<file path="src/rtl/button_pkg.sv">
`default_nettype none
// ============================================================================
// Module  : button_pkg
// Brief   : Shared state encoding and ms-to-cycles helper for button_event.
// Revision: 1.0 - initial release
// ============================================================================
package button_pkg;

    typedef enum logic [1:0] {
        ST_IDLE    = 2'd0,
        ST_PRESSED = 2'd1,
        ST_HELD    = 2'd2
    } state_t;

    localparam int unsigned c_MS_PER_S = 1000;

    // Cycles = (Hz / 1000) * ms, kept in 32-bit unsigned arithmetic.
    function automatic logic [31:0] ms_to_cycles(input int unsigned freq_hz,
                                                 input int unsigned ms);
        return 32'((freq_hz / c_MS_PER_S) * ms);
    endfunction

endpackage
`default_nettype wire

</file>
<file path="src/rtl/button_event_if.sv">
`default_nettype none
// ============================================================================
// Module  : button_event_if
// Brief   : Button level input and event/pulse outputs of button_event.
// Revision: 1.0 - initial release
// ============================================================================
interface button_event_if;
    logic level_i;
    logic press_o;
    logic click_o;
    logic long_o;
    logic release_o;
    logic repeat_o;
    logic held_o;

    modport slave (
        input  level_i,
        output press_o, click_o, long_o, release_o, repeat_o, held_o
    );

    modport master (
        output level_i,
        input  press_o, click_o, long_o, release_o, repeat_o, held_o
    );
endinterface
`default_nettype wire

</file>
<file path="src/rtl/tick_timer.sv">
`default_nettype none
// ============================================================================
// Module  : tick_timer
// Brief   : Enabled cycle counter; flags the last cycle of each LIMIT period.
// Revision: 1.0 - initial release
// ============================================================================
module tick_timer (
    input  wire logic        clk,
    input  wire logic        rst,
    input  wire logic        i_en,
    input  wire logic [31:0] i_limit,
    output logic             o_tick
);

    logic [31:0] r_count;

    assign o_tick = i_en && (r_count == (i_limit - 32'd1));

    // Held at zero while disabled so each enable window starts a fresh period.
    always_ff @(posedge clk or posedge rst) begin
        if (rst) begin
            r_count <= 32'd0;
        end else if (!i_en || o_tick) begin
            r_count <= 32'd0;
        end else begin
            r_count <= r_count + 32'd1;
        end
    end

endmodule
`default_nettype wire

</file>
<file path="src/rtl/button_event.sv">
`default_nettype none
// ============================================================================
// Module  : button_event
// Brief   : Press / click / long-press / release / auto-repeat event decoder.
//           Auto-repeat is built only when BUTTON_AUTO_REPEAT_EN is defined.
// Revision: 1.0 - initial release
// ============================================================================
module button_event
    import button_pkg::*;
#(
    parameter int unsigned CLOCK_FREQ    = 50000000,
    parameter int unsigned LONG_PRESS_MS = 1000,
    parameter int unsigned REPEAT_MS     = 200
) (
    input  wire logic     clk,
    input  wire logic     rst,
    button_event_if.slave bus
);

    localparam logic [31:0] c_LONG_LIM = ms_to_cycles(CLOCK_FREQ, LONG_PRESS_MS);

    state_t r_state;
    logic   r_press;
    logic   r_click;
    logic   r_long;
    logic   r_release;
    logic   r_held;
    logic   w_long_en;
    logic   w_long_tick;

    assign w_long_en = (r_state == ST_PRESSED);

    tick_timer u_long_timer (
        .clk     (clk),
        .rst     (rst),
        .i_en    (w_long_en),
        .i_limit (c_LONG_LIM),
        .o_tick  (w_long_tick)
    );

    assign bus.press_o   = r_press;
    assign bus.click_o   = r_click;
    assign bus.long_o    = r_long;
    assign bus.release_o = r_release;
    assign bus.held_o    = r_held;

    // A release sampled on the expiry cycle wins over the long-press transition.
    always_ff @(posedge clk or posedge rst) begin
        if (rst) begin
            r_state   <= ST_IDLE;
            r_press   <= 1'b0;
            r_click   <= 1'b0;
            r_long    <= 1'b0;
            r_release <= 1'b0;
            r_held    <= 1'b0;
        end else begin
            r_press   <= 1'b0;
            r_click   <= 1'b0;
            r_long    <= 1'b0;
            r_release <= 1'b0;
            case (r_state)
                ST_IDLE: begin
                    if (bus.level_i) begin
                        r_state <= ST_PRESSED;
                        r_press <= 1'b1;
                    end
                end
                ST_PRESSED: begin
                    if (!bus.level_i) begin
                        r_state   <= ST_IDLE;
                        r_click   <= 1'b1;
                        r_release <= 1'b1;
                    end else if (w_long_tick) begin
                        r_state <= ST_HELD;
                        r_long  <= 1'b1;
                        r_held  <= 1'b1;
                    end
                end
                ST_HELD: begin
                    if (!bus.level_i) begin
                        r_state   <= ST_IDLE;
                        r_release <= 1'b1;
                        r_held    <= 1'b0;
                    end
                end
                default: begin
                    r_state <= ST_IDLE;
                    r_held  <= 1'b0;
                end
            endcase
        end
    end

`ifdef BUTTON_AUTO_REPEAT_EN
    localparam logic [31:0] c_REP_LIM = ms_to_cycles(CLOCK_FREQ, REPEAT_MS);

    logic w_rep_en;
    logic w_rep_tick;
    logic r_repeat;

    assign w_rep_en = (r_state == ST_HELD);

    tick_timer u_rep_timer (
        .clk     (clk),
        .rst     (rst),
        .i_en    (w_rep_en),
        .i_limit (c_REP_LIM),
        .o_tick  (w_rep_tick)
    );

    // Suppressed on the release cycle so no repeat follows the release.
    always_ff @(posedge clk or posedge rst) begin
        if (rst) begin
            r_repeat <= 1'b0;
        end else begin
            r_repeat <= w_rep_tick && bus.level_i;
        end
    end

    assign bus.repeat_o = r_repeat;
`else
    assign bus.repeat_o = 1'b0;
`endif

endmodule
`default_nettype wire

</file>
<file path="src/flat_wrapper.sv">
// flat-port wrapper written by rule: the top's interface ports become plain ports
module button_event_flat import button_pkg::*;
#(
    parameter int unsigned CLOCK_FREQ    = 50000000,
    parameter int unsigned LONG_PRESS_MS = 1000,
    parameter int unsigned REPEAT_MS     = 200
)
  (clk, rst, bus_level_i, bus_press_o, bus_click_o, bus_long_o, bus_release_o, bus_repeat_o, bus_held_o);
  button_event_if bus_i ();
  input  wire logic clk;
  input  wire logic rst;
  input wire logic [$bits(bus_i.level_i)-1:0] bus_level_i;
  output wire logic [$bits(bus_i.press_o)-1:0] bus_press_o;
  output wire logic [$bits(bus_i.click_o)-1:0] bus_click_o;
  output wire logic [$bits(bus_i.long_o)-1:0] bus_long_o;
  output wire logic [$bits(bus_i.release_o)-1:0] bus_release_o;
  output wire logic [$bits(bus_i.repeat_o)-1:0] bus_repeat_o;
  output wire logic [$bits(bus_i.held_o)-1:0] bus_held_o;
  assign bus_i.level_i = bus_level_i;
  assign bus_press_o = bus_i.press_o;
  assign bus_click_o = bus_i.click_o;
  assign bus_long_o = bus_i.long_o;
  assign bus_release_o = bus_i.release_o;
  assign bus_repeat_o = bus_i.repeat_o;
  assign bus_held_o = bus_i.held_o;
  button_event #(.CLOCK_FREQ(CLOCK_FREQ), .LONG_PRESS_MS(LONG_PRESS_MS), .REPEAT_MS(REPEAT_MS)) u_core (.clk(clk), .rst(rst), .bus(bus_i));
endmodule
</file>
<file path="config.mk">
export PLATFORM = ihp-sg13g2
export DESIGN_NAME = button_event_flat
export DESIGN_NICKNAME = d
export VERILOG_FILES = /design/src/rtl/button_pkg.sv /design/src/rtl/button_event_if.sv /design/src/rtl/tick_timer.sv /design/src/rtl/button_event.sv /design/src/flat_wrapper.sv
export SDC_FILE = /design/constraint.sdc
export NUM_CORES = 1
export LEC_CHECK = 0
export ABC_AREA = 1
export BUFFER_PORTS_ARGS = -buffer_cell sg13g2_buf_2
export CAP_MARGIN = 20
export CORE_AREA = 25 25 111 114
export CTS_CLUSTER_DIAMETER = 150
export CTS_CLUSTER_SIZE = 5
export DETAILED_ROUTE_END_ITERATION = 6
export DIE_AREA = 0 0 136 139
export HOLD_SLACK_MARGIN = 0.1
export PLACE_DENSITY_LB_ADDON = 0.05
export SYNTH_ARGS = -nofsm -noshare
export SYNTH_HDL_FRONTEND = slang
export SYNTH_SLANG_ARGS = --single-unit
</file>
<file path="constraint.sdc">
create_clock -name clk -period 1.9 [get_ports clk]
set_input_delay 0.38 -clock clk [delete_from_list [all_inputs] [get_ports clk]]
set_output_delay 0.38 -clock clk [all_outputs]
set_load 0.1 [all_outputs]
</file>
---- After elaboration in Yosys (flattened, before gate mapping) ----
Cells that the tools add are included.
word-level totals
  output and inout bits ................... 6
  register bits after elaboration ......... 39
  input bits .............................. 3
  logic and storage cells ................. 42
cells by class
  add/sub/neg operators ................... 1
  reductions and logical operators ........ 7
  equal/unequal tests ..................... 8
  bitwise logic cells ..................... 1
  muxes and demuxes ....................... 18
operator list
  cell                                                   number
  adder 32 x 1 -> 32 bit, second input constant          1
  equality test 32 x 26 -> 1 bit, second input constant  1
  two-way mux 32 bit                                     1
  two-way mux 1 bit                                      11
  two-way mux 2 bit                                      4
  != test 2 bit, second input constant                   3
  case mux 2 bit (3 select lines)                        1
  AND reduction 4 bit                                    1
  != test 3 x 2 -> 1 bit, second input constant          1
  case mux 1 bit (3 select lines)                        1
  AND reduction 3 bit                                    1
  equality test 2 x 1 -> 1 bit, second input constant    1
  equality test 2 bit, second input constant             1
  zero test 2 bit                                        1
  != test 2 x 1 -> 1 bit, second input constant          1
  OR reduction 2 bit                                     1
  logical AND 1 bit                                      1
  zero test 1 bit                                        1
  logical OR 1 bit                                       1
  NOT 1 bit                                              1

---- Depth between registers and ports, before layout ----
Gate-level depths: netlist of run 1.
  depth after elaboration ................. 5
  mapped depth ............................ 12
  mapped depth without buffers ............ 12

---- Cells and area by module ----
From an unflattened synthesis of run 1, not the netlist that was laid out.
unflattened totals
  cells, all modules ...................... 377
  area total of the unflattened synthesis .. 5234.5 µm²
modules (own cells, without submodules)
  module        area an instance (µm²)  sequential area each (µm²)  cells each  times used
  tick_timer    4719.3                  1567.6                      348         1
  button_event  515.3                   342.9                       29          1

---- Worst setup path after synthesis of run 1 ----
Ideal clock, no wire load.
  path kind ............................... reg-to-reg
  from .................................... register u_core.u_long_timer.r_count[2]
  to ...................................... register u_core.u_long_timer.r_count[31]
  data arrival time ....................... 1.671 ns
  setup slack ............................. 0.109 ns
  buffers on the path ..................... 0
  setup time .............................. 0.120 ns
  clock period less this slack ............ 1.791 ns
  stages on the path, launching flop included .. 12
  required time ........................... 1.780 ns
  cells stage by stage .................... dfrbpq_1 inv_8 nor3_2 nand4_1 nor3_2 nand4_1 nor3_2 nand4_1 nor3_2 nand3_1 nand2b_2 nor2b_2
on the way
  cells in the longest elaborated chain, start to end .. 4
  elaborated cells on any way between the ends .. 5
  those cells by class .................... add/sub (1); eq/ne (1); mux (1); reduce/logical (2)
ends and longest elaborated chain
  item                                                                            line              source
  start, declared                                                                 tick_timer.sv:15  logic [31:0] r_count;
  start signal, assigned                                                          tick_timer.sv:26  r_count <= r_count + 32'd1;
  parallel branches: the longest is 3 deep, another holds adder 32 x 1 -> 32 bit  n/a
  two-way mux 32 bit (*)                                                          tick_timer.sv:23  end else if (!i_en || o_tick) begin
Mark *: on every way between the ends.
A chain may end at the register's enable or synchronous reset.

---- Final worst setup path of run 1 ----
  from .................................... register u_core.u_long_timer.r_count[2]
  to ...................................... register u_core.u_long_timer.r_count[28]
Same word-level chain as after synthesis.

==> results of run 1 <==
-- final cells by class --
class	instances	share of cell area, %
clock buffers	9	3.507
clock inverters	1	0.1461
inverters	34	5.309
multi-input cells	123	30.54
flip-flops and latches	39	51.39
tie cells	1	0.1948
repair buffers	40	8.914
-- power groups by stage --
| stage | Clock (mW) | Sequential, mW | Combinational (mW) |
|---|---|---|---|
| global placement | 0 | 1.15 | 0.101 |
| finish | 0.362 | 1.14 | 0.106 |
| global route | 0.408 | 1.14 | 0.117 |
| detailed placement | 0 | 1.15 | 0.102 |
| CTS | 0.372 | 1.14 | 0.102 |
| floorplan | 0 | 1.17 | 0.0447 |
-- how the worst min path moves through the flow --
stage	end	slack [ns]	cells after the start
2_1_floorplan	u_core.u_long_timer.r_count[0]	0.26	1
3_3_place_gp	u_core.u_long_timer.r_count[0]	0.27	1
3_5_place_dp	u_core.u_long_timer.r_count[0]	0.27	1
4_1_cts	u_core.u_long_timer.r_count[0]	0.29	1
5_1_grt	u_core.bus.release_o	0.31	2
6_report	u_core.u_long_timer.r_count[28]	0.31	2
-- routing by layer --
metal | wire (um) | track usage, % | up-vias
Metal4 | 34 | 0 | 0
Metal3 | 2111 | 5.662 | 12
Metal1 | - | - | 775
Metal2 | 2950 | 9.862 | 627
Metal5 | 0 | 0 | -
-- cells by family (layout without fill, tap and decap cells) --
family	count (synthesis)	after routing	synth area share (%)
buffers and inverters	37	84	6.771
and+or+nand+nor	110	110	30.22
other	1	1	0.2238
AOI/OAI and AO/OA	13	13	3.861
DFF	39	39	58.93
-- timing repair --
action                     in CTS  in global routing
setup endpoints to repair       0                  5
setup buffers                   0                 17
resized for setup               0                 11
-- cells in the mapped netlist --
master / count / share of area (%)
sg13g2_buf_1: 3 / 0.67
sg13g2_and3_1: 1 / 0.39
sg13g2_o21ai_1: 6 / 1.7
sg13g2_nor2_1: 37 / 8.3
sg13g2_a21o_1: 2 / 0.78
sg13g2_nor2b_1: 2 / 0.56
sg13g2_dfrbpq_1: 39 / 59
sg13g2_and2_1: 1 / 0.28
sg13g2_nor3_1: 28 / 7.8
sg13g2_nor2_2: 1 / 0.34
sg13g2_tielo: 1 / 0.22
sg13g2_inv_1: 33 / 5.5
sg13g2_inv_8: 1 / 0.56
sg13g2_nand2_1: 18 / 4.0
sg13g2_nor4_2: 1 / 0.67
sg13g2_nand2b_2: 1 / 0.45
sg13g2_nand3_1: 1 / 0.28
sg13g2_nor3_2: 4 / 2.0
sg13g2_nor2b_2: 1 / 0.39
sg13g2_nand2_2: 1 / 0.34
sg13g2_a21oi_1: 5 / 1.4
sg13g2_nand4_1: 6 / 2.0
sg13g2_nor4_1: 7 / 2.4
-- flip-flops by register name, indices dropped and copies added, names as in the netlist --
name,count
u_core.bus.click_o,1
u_core.bus.held_o,1
u_core.r_state,2
u_core.bus.press_o,1
u_core.u_long_timer.r_count,32
u_core.bus.release_o,1
u_core.bus.long_o,1
-- worst reg2reg max path, stage delays in order (launching register included) --
cell and delay [ns]:
sg13g2_dfrbpq_1 0.25, sg13g2_inv_8 0.04, sg13g2_nor3_2 0.11, sg13g2_nand4_1 0.18, sg13g2_nor3_2 0.13, sg13g2_nand4_1 0.19, sg13g2_buf_1 0.12, sg13g2_nor4_2 0.13
sg13g2_buf_2 0.13, sg13g2_nand2_2 0.07, sg13g2_nor2_2 0.07, sg13g2_nand2_2 0.07, sg13g2_nor2_2 0.08, sg13g2_a21oi_1 0.06, sg13g2_nor3_1 0.08
-- through the flow --
step,TNS (ns),instances
4_1_cts,0,231
3_3_place_gp,0,221
2_1_floorplan,0,200
6_report,0,247
3_5_place_dp,0,221
5_1_grt,-0.4567,247
==> results.md, run 1 <==
* Buf+Inv Stages, Crit Path at 3
* Most common cell after layout, fill and taps aside: sg13g2_dfrbpq_1
* Critical-path maximum fanout at 4
* Multi-input gate area at around 0.0011 mm2
* Reg power frac at approximately 71%
* Routed length per placed instance at a little over 20 um
* Final core area utilization at 50.15%
* ANT cells at 0
* Cell Area, Synth at between 0.003 and 0.004 mm2
* Number of DRC violations after detailed-routing iteration 0 at 61
* Number of cells on the critical path at 14
* Total count of hold-check failures in the final report at 0
* Clock Root Buffer: sg13g2_buf_4
* Total overflow reported by the global router at 0
* Worst setup slack before clock tree synthesis at between 0.09 and 0.1 ns
* Number of antenna violations at the first check in global routing at 0
* Worst-margin pin slew at around 0.31 ns
* Pwr Total at roughly 1.6 mW
* Setup repair after global routing missed its margin: yes
* Worst-path clk slew at 0.04 ns
* Outcome: finished, final reports clean
* Die width at approximately 140 um
* Total of flip-flops plus latches after synthesis at 39
* Final setup violation count at 0
* Post-layout min period at roughly 1.8 ns
* Number of placement rows at 23
* Wire length of the first global-routing pass at roughly 8000 um
* Critical Path Slowest Stage Cell: sg13g2_dfrbpq_1
* Share of synthesized area occupied by flip-flops and latches at between 50% and 60%
* Kind of start point of the critical path: flip-flop
* DPL Wire Length at roughly 3700 um
* Starting density of the core at a little over two fifths
* Static leakage at 244.1 nW
* Power density over the cells at 431.5 mW/mm2
* Number of H-tree branching levels at 3
* Kind of path behind the tightest hold check: flip-flop to flip-flop
* Die outline area at around 0.019 mm2
* Critical Path AT at 1.93 ns
* Tap Cells at 0
* First drt pass iteration count at 4
* Layout cell share with drive strength beyond 1 at 16.60%
* Worst setup startpoint: u_core.u_long_timer.r_count[2]
* Io pins at 9
* Internal power at 1.339 mW
* Max-fanout violation count at 0
* Synth Warn # at 1
* Synthesized net count at a little over 200
* Data required time of the critical path at 1.99 ns
* Remaining DRCs at 0
* Worst slew margin at ~90%
* Number of buffers added by the clock tree synthesis step at 9
* Count of buffers inserted at the top-level ports at 7
* Largest net degree at the start of global routing at 9
* Worst reg2reg path endpoint: u_core.u_long_timer.r_count[28]
* Std-Cell Core Area at ~0.0074 mm2
* Worst Skew at between 0.007 and 0.008 ns
* Total GRT Usage at approximately 3.8%
* Switching component of the power at between 200 and 300 uW
* Routability Congestion at approximately 0.47
* Fill count at about 440
* Clock sink count at 39
* Power share of the clock group at between 20% and 30%
* Family of cells with the greatest summed delay on the critical path: simple AND/OR/NAND/NOR gates
* Remaining antenna violation count after routing at 0
* Overall via count from detail_route at between 1000 and 1500
* Crit path to: u_core.u_long_timer.r_count[28]
* Instance area after placement at between 0.003 and 0.004 mm2
* Net Sw Frac at 16.67%
* Critical-path cell list: inv_8 -> nor3_2 -> nand4_1 -> nor3_2 -> nand4_1 -> buf_1 -> nor4_2 -> buf_2 -> nand2_2 -> nor2_2 -> nand2_2 -> nor2_2 -> a21oi_1 -> nor3_1
* Bufs on Longest Clock Path at 2
* Hold slack final at between 0.3 and 0.4 ns
* Clock insertion delay at the later pin of the skew report at 0.22 ns
* Worst-case reg-to-reg path depth at 14
* Critical Setup Path Class: flip-flop to flip-flop
* Final Cycle Share at between 90 and 100%
* Critical R2R Launch: u_core.u_long_timer.r_count[2]
* Routed WL at roughly 5100 um
* CTS tree: built
* Cell count after synthesis at 200
* Register-to-register path setup slack at about 0.064 ns
* Commonest cells after routing, fill and taps aside: 37 x sg13g2_dfrbpq_1, 34 x sg13g2_inv_1, 34 x sg13g2_nor2_1
* F_max at 0.5445 GHz
* Final Instance Area at 0.003725 mm2
* Worst Setup Slack, final at about 0.064 ns
* Number of vias per cell after detailed routing at between 5 and 6
* Peak VDD IR at roughly 0.0025 V
* Combinational share of power at roughly 6.6%
* Post-synthesis to final-layout area growth at 14.89%
* Total of hold buffers inserted after clock tree synthesis at 0
* Number of slew-limit violations in the final report at 0
* Peak per-stage delay on the critical path at 0.25 ns
* Post-synthesis area per instance at ~16 um2
* Hold Crit Start: u_core.u_long_timer.r_count[28]
* Kind of end point of the critical path: flip-flop
* Final Net Count at about 250
* Sequential cell area in the final layout at approximately 0.0019 mm2
* Vias in the first global route at between 1000 and 1500
* Die extent in y at ~140 um
* Library cells used by synthesis at 23
* Max-capacitance violation count at 0
No activity file was read; power rests on OpenSTA's default activity.
==> run 2, diff against run 1 <==
ABC_AREA = not set   (was 1)
CORE_AREA = 25 25 116 119   (was 25 25 111 114)
CTS_BUF_LIST = sg13g2_buf_8 sg13g2_buf_16   (was not set)
DIE_AREA = 0 0 141 144   (was 0 0 136 139)
==> run 2 against run 1 <==
Compared with the run above:
- highest routed layer unchanged
- global-route usage barely moved
- cell count fell by 14%
- clock skew fell by 0.0041 ns
- final area rose by 3.1%
- die area rose by 7.4%
- core utilization fell by 3.2 points
- power rose by 8.1%
==> results.md, run 2 <==
* Layout cell share with drive strength beyond 1 at 24.06% (was 16.60%)
* Total count of hold-check failures in the final report at 0 (unchanged)
* Library cells used by synthesis at 28 (was 23)
* F_max at 0.6149 GHz (was 0.5445 GHz)
* Worst reg2reg path endpoint: u_core.u_long_timer.r_count[29] (was u_core.u_long_timer.r_count[28])
* Die outline area at 0.02030 mm2 (was 0.01890 mm2)
* Most instantiated library cell after synthesis: sg13g2_dfrbpq_1 (unchanged)
* Setup repair after global routing missed its margin: no (was yes)
* Commonest cells after routing, fill and taps aside: 39 x sg13g2_dfrbpq_1, 29 x sg13g2_nor2_2, 21 x sg13g2_xnor2_1 (was 37 x sg13g2_dfrbpq_1, 34 x sg13g2_inv_1, 34 x sg13g2_nor2_1)
* Worst min-delay path endpoint: u_core.bus.press_o (was u_core.u_long_timer.r_count[28])
* Clock insertion delay at the later pin of the skew report at 0.17 ns (was 0.22 ns)
* Total of flip-flops plus latches after synthesis at 39 (unchanged)
* Vias in the first global route at 1385 (was 1394)
* Max-fanout violation count at 0 (unchanged)
* Number of H-tree branching levels at 3 (unchanged)
* Routability Congestion at 0.4628 (was 0.4712)
* Register-to-register path setup slack at 0.27 ns (was 0.06 ns)
* Kind of path behind the tightest hold check: flip-flop to flip-flop (unchanged)
* Post-layout min period at 1.626 ns (was 1.836 ns)
* Total Negative Setup Slacks at 0 ns (unchanged)
* Outcome: finished, final reports clean (unchanged)
* Worst Skew at 0.003103 ns (was 0.007197 ns)
* Internal power at 1.477 mW (was 1.339 mW)
* Total overflow reported by the global router at 0 (unchanged)
* Number of slew-limit violations in the final report at 0 (unchanged)
* Number of antenna violations at the first check in global routing at 0 (unchanged)
* Top cells by count, synth: 39 x sg13g2_dfrbpq_1, 29 x sg13g2_nor2_2, 21 x sg13g2_xnor2_1, 11 x sg13g2_nor2_1 (was 39 x sg13g2_dfrbpq_1, 37 x sg13g2_nor2_1, 33 x sg13g2_inv_1, 28 x sg13g2_nor3_1, 18 x sg13g2_nand2_1)
* Count of buffers inserted at the top-level ports at 7 (unchanged)
* Critical R2R Launch: u_core.u_long_timer.r_count[0] (was u_core.u_long_timer.r_count[2])
* Static leakage at 289.8 nW (was 244.1 nW)
* Number of vias per cell after detailed routing at 6.297 (was 5.725)
* Cell count after synthesis at 192 (was 200)
* Final Cycle Share at 85.59% (was 96.66%)
* Starting density of the core at 43.97% (was 43.65%)
* Biggest registers after layout: u_core.u_long_timer.r_count x32, u_core.r_state x2 (unchanged)
* Die extent in y at 144 um (was 139 um)
* Worst-case reg-to-reg path depth at 6 (was 14)
* Max-capacitance violation count at 0 (unchanged)
* Power share of the clock group at 32.3% (was 22.5%)
* Number of instances resized during post-cts repair at 0 (unchanged)
* Reg power frac at 64.7% (was 70.8%)
* Final setup violation count at 0 (unchanged)
* Number of DRC violations after detailed-routing iteration 0 at 98 (was 61)
* Combinational share of power at 3.0% (was 6.6%)
* Die width at 141 um (was 136 um)
* Kind of start point of the critical path: flip-flop (unchanged)
* Number of buffers inserted to repair setup after CTS at 0 (unchanged)
* Most common cell after layout, fill and taps aside: sg13g2_dfrbpq_1 (unchanged)
* Power density over the cells at 452.1 mW/mm2 (was 431.5 mW/mm2)
* Tap Cells at 0 (unchanged)
* Area share of the leading cell type in the synthesized netlist at 53.08% (was 58.93%)
* Final core area utilization at 46.92% (was 50.15%)
* Data required time of the critical path at 1.94 ns (was 1.99 ns)
* Post-synthesis to final-layout area growth at 6.703% (was 14.89%)
* Synth Warn # at 1 (unchanged)
* Critical Setup Path Class: flip-flop to flip-flop (unchanged)
* Routed WL at 5182 um (was 5096 um)
* Total of hold buffers inserted after clock tree synthesis at 0 (unchanged)
* Largest net degree at the start of global routing at 9 (unchanged)
* Worst slew margin at 83.18% (was 87.62%)
* Register with the highest flop count: u_core.u_long_timer.r_count (unchanged)
* Prevailing post-synth register cell: sg13g2_dfrbpq_1 (unchanged)
* Final Net Count at 216 (was 251)
* Net Sw Frac at 14.93% (was 16.67%)
* DPL Wire Length at 3764 um (was 3704 um)
* Worst-path clk slew at 0.03 ns (was 0.04 ns)
* Share of synthesized area occupied by flip-flops and latches at 53.08% (was 58.93%)
* Flip-flop count of the largest register after layout at 32 (unchanged)
* Overall via count from detail_route at 1335 (was 1414)
* Clock sink count at 39 (unchanged)
* Number of cells traversed by the worst hold path at 1 (was 2)
* Critical-path maximum fanout at 8 (was 4)
* Post-synthesis area per instance at 18.75 um2 (was 16.21 um2)
* Fill count at 469 (was 441)
* Synthesized net count at 195 (was 203)
* Total GRT Usage at 3.790% (was 3.779%)
* Io pins at 9 (unchanged)
* Remaining antenna violation count after routing at 0 (unchanged)
* ANT cells at 0 (unchanged)
* Peak VDD IR at 0.001994 V (was 0.002527 V)
* Switching component of the power at 259.3 uW (was 268.0 uW)
* CTS tree: built (unchanged)
* Hold Crit Start: u_core.r_state[0] (was u_core.u_long_timer.r_count[28])
* Std-Cell Core Area at 0.008187 mm2 (was 0.007428 mm2)
* Synth top area cells: sg13g2_dfrbpq_1 53%, sg13g2_nor2_2 8.8%, sg13g2_xnor2_1 8.5%, sg13g2_xor2_1 3.6%, sg13g2_nand4_1 2.7% (was sg13g2_dfrbpq_1 59%, sg13g2_nor2_1 8.3%, sg13g2_nor3_1 7.8%, sg13g2_inv_1 5.5%, sg13g2_nand2_1 4.0%)
* Routed length per placed instance at 24.44 um (was 20.63 um)
* Library cell occupying the most area in the post-synthesis netlist: sg13g2_dfrbpq_1 (unchanged)
* Kind of end point of the critical path: flip-flop (unchanged)
* Wire length of the first global-routing pass at 8388 um (was 7963 um)
* Bufs on Longest Clock Path at 2 (unchanged)
* Critical Path AT at 1.67 ns (was 1.93 ns)
* First drt pass iteration count at 4 (unchanged)
* Worst-margin pin slew at 0.4216 ns (was 0.3103 ns)
* Number of placement rows at 24 (was 23)
* Number of buffers added by the clock tree synthesis step at 9 (unchanged)
* Cell Area, Synth at 0.003600 mm2 (was 0.003242 mm2)
* Remaining DRCs at 0 (unchanged)
* Clock Root Buffer: sg13g2_buf_8 (was sg13g2_buf_4)
-- run 2: per-stage QoR --
stage	instances	setup slack [ns]	hold WS (ns)	cell area [um2]	power [mW]
floorplan	192	0.6262	0.2443	3600	1.177
global placement	202	0.3667	0.2636	3623	1.185
detailed placement	202	0.2715	0.2833	3623	1.186
CTS	212	0.2591	0.2908	3841	1.754
global route	212	0.1340	0.3007	3841	1.791
finish	212	0.2737	0.2877	3841	1.737
-- run 2: logic make-up after synthesis --
kind of cell	count (synthesis)	synth area share, %
buffers and inverters	17	4.688
and+or+nand+nor	98	27.97
xor gates and xnor gates	30	12.10
AOI/OAI and AO/OA	7	1.965
DFF	39	53.08
other	1	0.2016
-- run 2: final cells by class --
cell class	count	area, um2	area share [%]
clock buffers	9	212.3	5.527
clock inverters	1	5.443	0.1417
inverters	10	54.43	1.417
multi-input cells	135	1513	39.40
flip-flops and latches	39	1911	49.74
tie cells	1	7.258	0.1889
repair buffers	17	137.9	3.590
-- run 2: worst max-delay path by stage --
stage | start | to | slack, ns | cells after the start
4_1_cts | u_core.u_long_timer.r_count[0] | u_core.u_long_timer.r_count[3] | 0.26 | 6
3_3_place_gp | u_core.u_long_timer.r_count[0] | u_core.u_long_timer.r_count[4] | 0.37 | 6
5_1_grt | u_core.u_long_timer.r_count[0] | u_core.u_long_timer.r_count[29] | 0.13 | 6
2_1_floorplan | rst | u_core.bus.click_o | 0.63 | 1
6_report | u_core.u_long_timer.r_count[0] | u_core.u_long_timer.r_count[29] | 0.27 | 6
3_5_place_dp | u_core.u_long_timer.r_count[0] | u_core.u_long_timer.r_count[3] | 0.27 | 6
-- run 2: critical path: stages (launching register included) --
cell	delay, ns
sg13g2_dfrbpq_1	0.24
sg13g2_and4_1	0.21
sg13g2_nand4_1	0.27
sg13g2_nor4_2	0.27
sg13g2_nand2b_2	0.19
sg13g2_buf_1	0.24
sg13g2_nor2_2	0.09
-- run 2: per-layer routing --
metal	GRT usage, %	wire, um
Metal5	0	0
Metal4	0	37
Metal3	5.624	2130
Metal2	9.980	3014
-- run 2: power groups by stage --
| stage | clock, mW | sequential, mW | combinational [mW] |
|---|---|---|---|
| 2_1_floorplan | 0 | 1.14 | 0.0344 |
| 3_5_place_dp | 0 | 1.13 | 0.0536 |
| 3_3_place_gp | 0 | 1.13 | 0.0527 |
| 6_report | 0.560 | 1.12 | 0.0527 |
| 5_1_grt | 0.609 | 1.12 | 0.0577 |
| 4_1_cts | 0.577 | 1.12 | 0.0538 |
==> run 3, diff against run 2 <==
CTS_BUF_LIST = not set   (was sg13g2_buf_8 sg13g2_buf_16)
GPL_TIMING_DRIVEN = 0   (was not set)
==> run 3 against run 2 <==
Compared with the run above:
- clock-buffer cell count unchanged
- register-to-register slack worse by 0.12 ns
- maximum frequency shrank 6.8%
- critical endpoint is now u_core.u_long_timer.r_count[28]
==> results.md, run 3 (same netlist as run 2, synthesis figures left out) <==
* Outcome: finished, final reports clean (unchanged)
* GRT Metal2 Usage at 10.25% (was 9.980%)
* Total overflow reported by the global router at 0 (unchanged)
* Flip-flop count of the largest register after layout at 32 (unchanged)
* CTS tree: built (unchanged)
* Critical-path maximum fanout at 8 (unchanged)
* Number of DRC violations after detailed-routing iteration 0 at 120 (was 98)
* Final Cycle Share at 91.80% (was 85.59%)
* Kind of path behind the tightest hold check: flip-flop to flip-flop (unchanged)
* Number of antenna violations at the first check in global routing at 0 (unchanged)
* Peak VDD IR at 0.002227 V (was 0.001994 V)
* Critical Path AT at 1.84 ns (was 1.67 ns)
* Remaining antenna violation count after routing at 0 (unchanged)
* Setup repair after global routing missed its margin: no (unchanged)
* Worst-margin pin slew at 0.3687 ns (was 0.4216 ns)
* Die extent in y at 144 um (unchanged)
* Total GRT Usage at 3.967% (was 3.790%)
* Kind of start point of the critical path: flip-flop (unchanged)
* Worst setup startpoint: u_core.u_long_timer.r_count[0] (unchanged)
* Commonest cells after routing, fill and taps aside: 39 x sg13g2_dfrbpq_1, 29 x sg13g2_nor2_2, 21 x sg13g2_xnor2_1 (unchanged)
* GRT Metal4 Usage at 0.1552% (was 0%)
* First drt pass iteration count at 4 (unchanged)
* Number of vias per cell after detailed routing at 6.169 (was 6.297)
* Final Net Count at 223 (was 216)
* Instance area after placement at 0.003736 mm2 (was 0.003623 mm2)
* Post-layout min period at 1.744 ns (was 1.626 ns)
* Biggest registers after layout: u_core.u_long_timer.r_count x32, u_core.r_state x2 (unchanged)
* Total count of hold-check failures in the final report at 0 (unchanged)
* Vias in the first global route at 1474 (was 1385)
* DPL Wire Length at 4105 um (was 3764 um)
* Routed WL at 5428 um (was 5182 um)
* Number of buffers inserted to repair setup after CTS at 0 (unchanged)
* Routability Congestion at 0.4626 (was 0.4628)
* Number of slew-limit violations in the final report at 0 (unchanged)
* ANT cells at 0 (unchanged)
* Final Instance Area at 0.003872 mm2 (was 0.003841 mm2)
* Sequential cell area in the final layout at 0.001911 mm2 (unchanged)
* Worst setup slack before clock tree synthesis at 0.1063 ns (was 0.2715 ns)
* Clock sink count at 39 (unchanged)
* F_max at 0.5733 GHz (was 0.6149 GHz)
* Clock insertion delay at the later pin of the skew report at 0.22 ns (was 0.17 ns)
* Critical R2R Launch: u_core.u_long_timer.r_count[0] (unchanged)
* Max-fanout violation count at 0 (unchanged)
* Critical Setup Path Class: flip-flop to flip-flop (unchanged)
* Die outline area at 0.02030 mm2 (unchanged)
* Power density over the cells at 396.5 mW/mm2 (was 452.1 mW/mm2)
* Final setup violation count at 0 (unchanged)
* Hold Crit Start: u_core.r_state[0] (unchanged)
* Worst Skew at 0.004479 ns (was 0.003103 ns)
* Final core area utilization at 47.30% (was 46.92%)
* Wire length of the first global-routing pass at 8935 um (was 8388 um)
* Most common cell after layout, fill and taps aside: sg13g2_dfrbpq_1 (unchanged)
* Clock Root Buffer: sg13g2_buf_4 (was sg13g2_buf_8)
* Worst slew margin at 85.30% (was 83.18%)
* Tap Cells at 0 (unchanged)
* Std-Cell Core Area at 0.008187 mm2 (unchanged)
* Kind of end point of the critical path: flip-flop (unchanged)
* Number of H-tree branching levels at 3 (unchanged)
* Fill count at 491 (was 469)
* Total Negative Setup Slacks at 0 ns (unchanged)
* Number of instances resized during post-cts repair at 0 (unchanged)
* Number of buffers added by the clock tree synthesis step at 9 (unchanged)
* Routed length per placed instance at 24.79 um (was 24.44 um)
* Die width at 141 um (unchanged)
* Number of placement rows at 24 (unchanged)
* Max-capacitance violation count at 0 (unchanged)
* Worst Setup Slack, final at 0.1558 ns (was 0.2737 ns)
* Register with the highest flop count: u_core.u_long_timer.r_count (unchanged)
* Multi-input gate area at 0.001513 mm2 (unchanged)
* Worst-path clk slew at 0.04 ns (was 0.03 ns)
* Data required time of the critical path at 2.00 ns (was 1.94 ns)
* Remaining DRCs at 0 (unchanged)
* Layout cell share with drive strength beyond 1 at 25.11% (was 24.06%)
* Most Crowded Layer GR: Metal2 (unchanged)
* Static leakage at 283.8 nW (was 289.8 nW)
* Largest net degree at the start of global routing at 9 (unchanged)
* Post-synthesis to final-layout area growth at 7.560% (was 6.703%)
* Bufs on Longest Clock Path at 2 (unchanged)
* Count of buffers inserted at the top-level ports at 7 (unchanged)
* Total of hold buffers inserted after clock tree synthesis at 0 (unchanged)
* GR Layer Usage Metal3 at 5.922% (was 5.624%)
* Starting density of the core at 43.97% (unchanged)
* Io pins at 9 (unchanged)
* Overall via count from detail_route at 1351 (was 1335)
[run 3: changes by cell type in the layout (fill, tap and decap cells not counted), sizes merged]
cell	before	now
buf	26	33
[run 3: critical path: stages (launching register included)]
cell and delay (ns):
sg13g2_dfrbpq_1 0.25, sg13g2_and4_1 0.22, sg13g2_nand4_1 0.25, sg13g2_nor4_2 0.30
sg13g2_nand2b_2 0.20, sg13g2_buf_8 0.09, sg13g2_buf_1 0.23, sg13g2_nor2_2 0.09
[run 3: power by group]
part | switching, mW | internal [mW] | total, mW
Clock | 0.179 | 0.175 | 0.354
Sequential | 0.00523 | 1.11 | 1.12
Combinational | 0.0449 | 0.0166 | 0.0615
[run 3: metal layers]
| metal | routed length (um) | share of wire [%] | up-vias |
|---|---|---|---|
| Metal1 | - | - | 733 |
| Metal2 | 3044 | 56 | 600 |
| Metal3 | 2285 | 42 | 18 |
| Metal4 | 99 | 1.8 | 0 |
| Metal5 | 0 | 0 | - |
[run 3: area by class of cell]
class | count | area share, %
buffer | 7 | 2.952
clock buffer | 9 | 3.374
inverter | 10 | 1.406
clock inverter | 1 | 0.1406
timing repair buffer | 17 | 3.515
sequential | 39 | 49.34
multi-input combinational | 135 | 39.08
tie | 1 | 0.1874
[run 3: final timing paths]
check | endpoint | slack, ns | depth (start not counted)
hold reg to reg | u_core.bus.press_o | 0.27 | 1
setup reg to reg | u_core.u_long_timer.r_count[28] | 0.16 | 7
min in group asynchronous | u_core.u_long_timer.r_count[21] | 0.53 | 3
setup / recovery | u_core.u_long_timer.r_count[28] | 0.16 | 7
max in group asynchronous | u_core.u_long_timer.r_count[12] | 1.04 | 4
hold / removal | u_core.bus.press_o | 0.27 | 1
[run 3: per-stage QoR]
step / power, mW / hold slack [ns] / std cells
floorplan: 1.177 / 0.2443 / 192
global placement: 1.190 / 0.2582 / 199
detailed placement: 1.195 / 0.2555 / 209
CTS: 1.547 / 0.2676 / 219
global route: 1.586 / 0.2662 / 219
finish: 1.535 / 0.2713 / 219
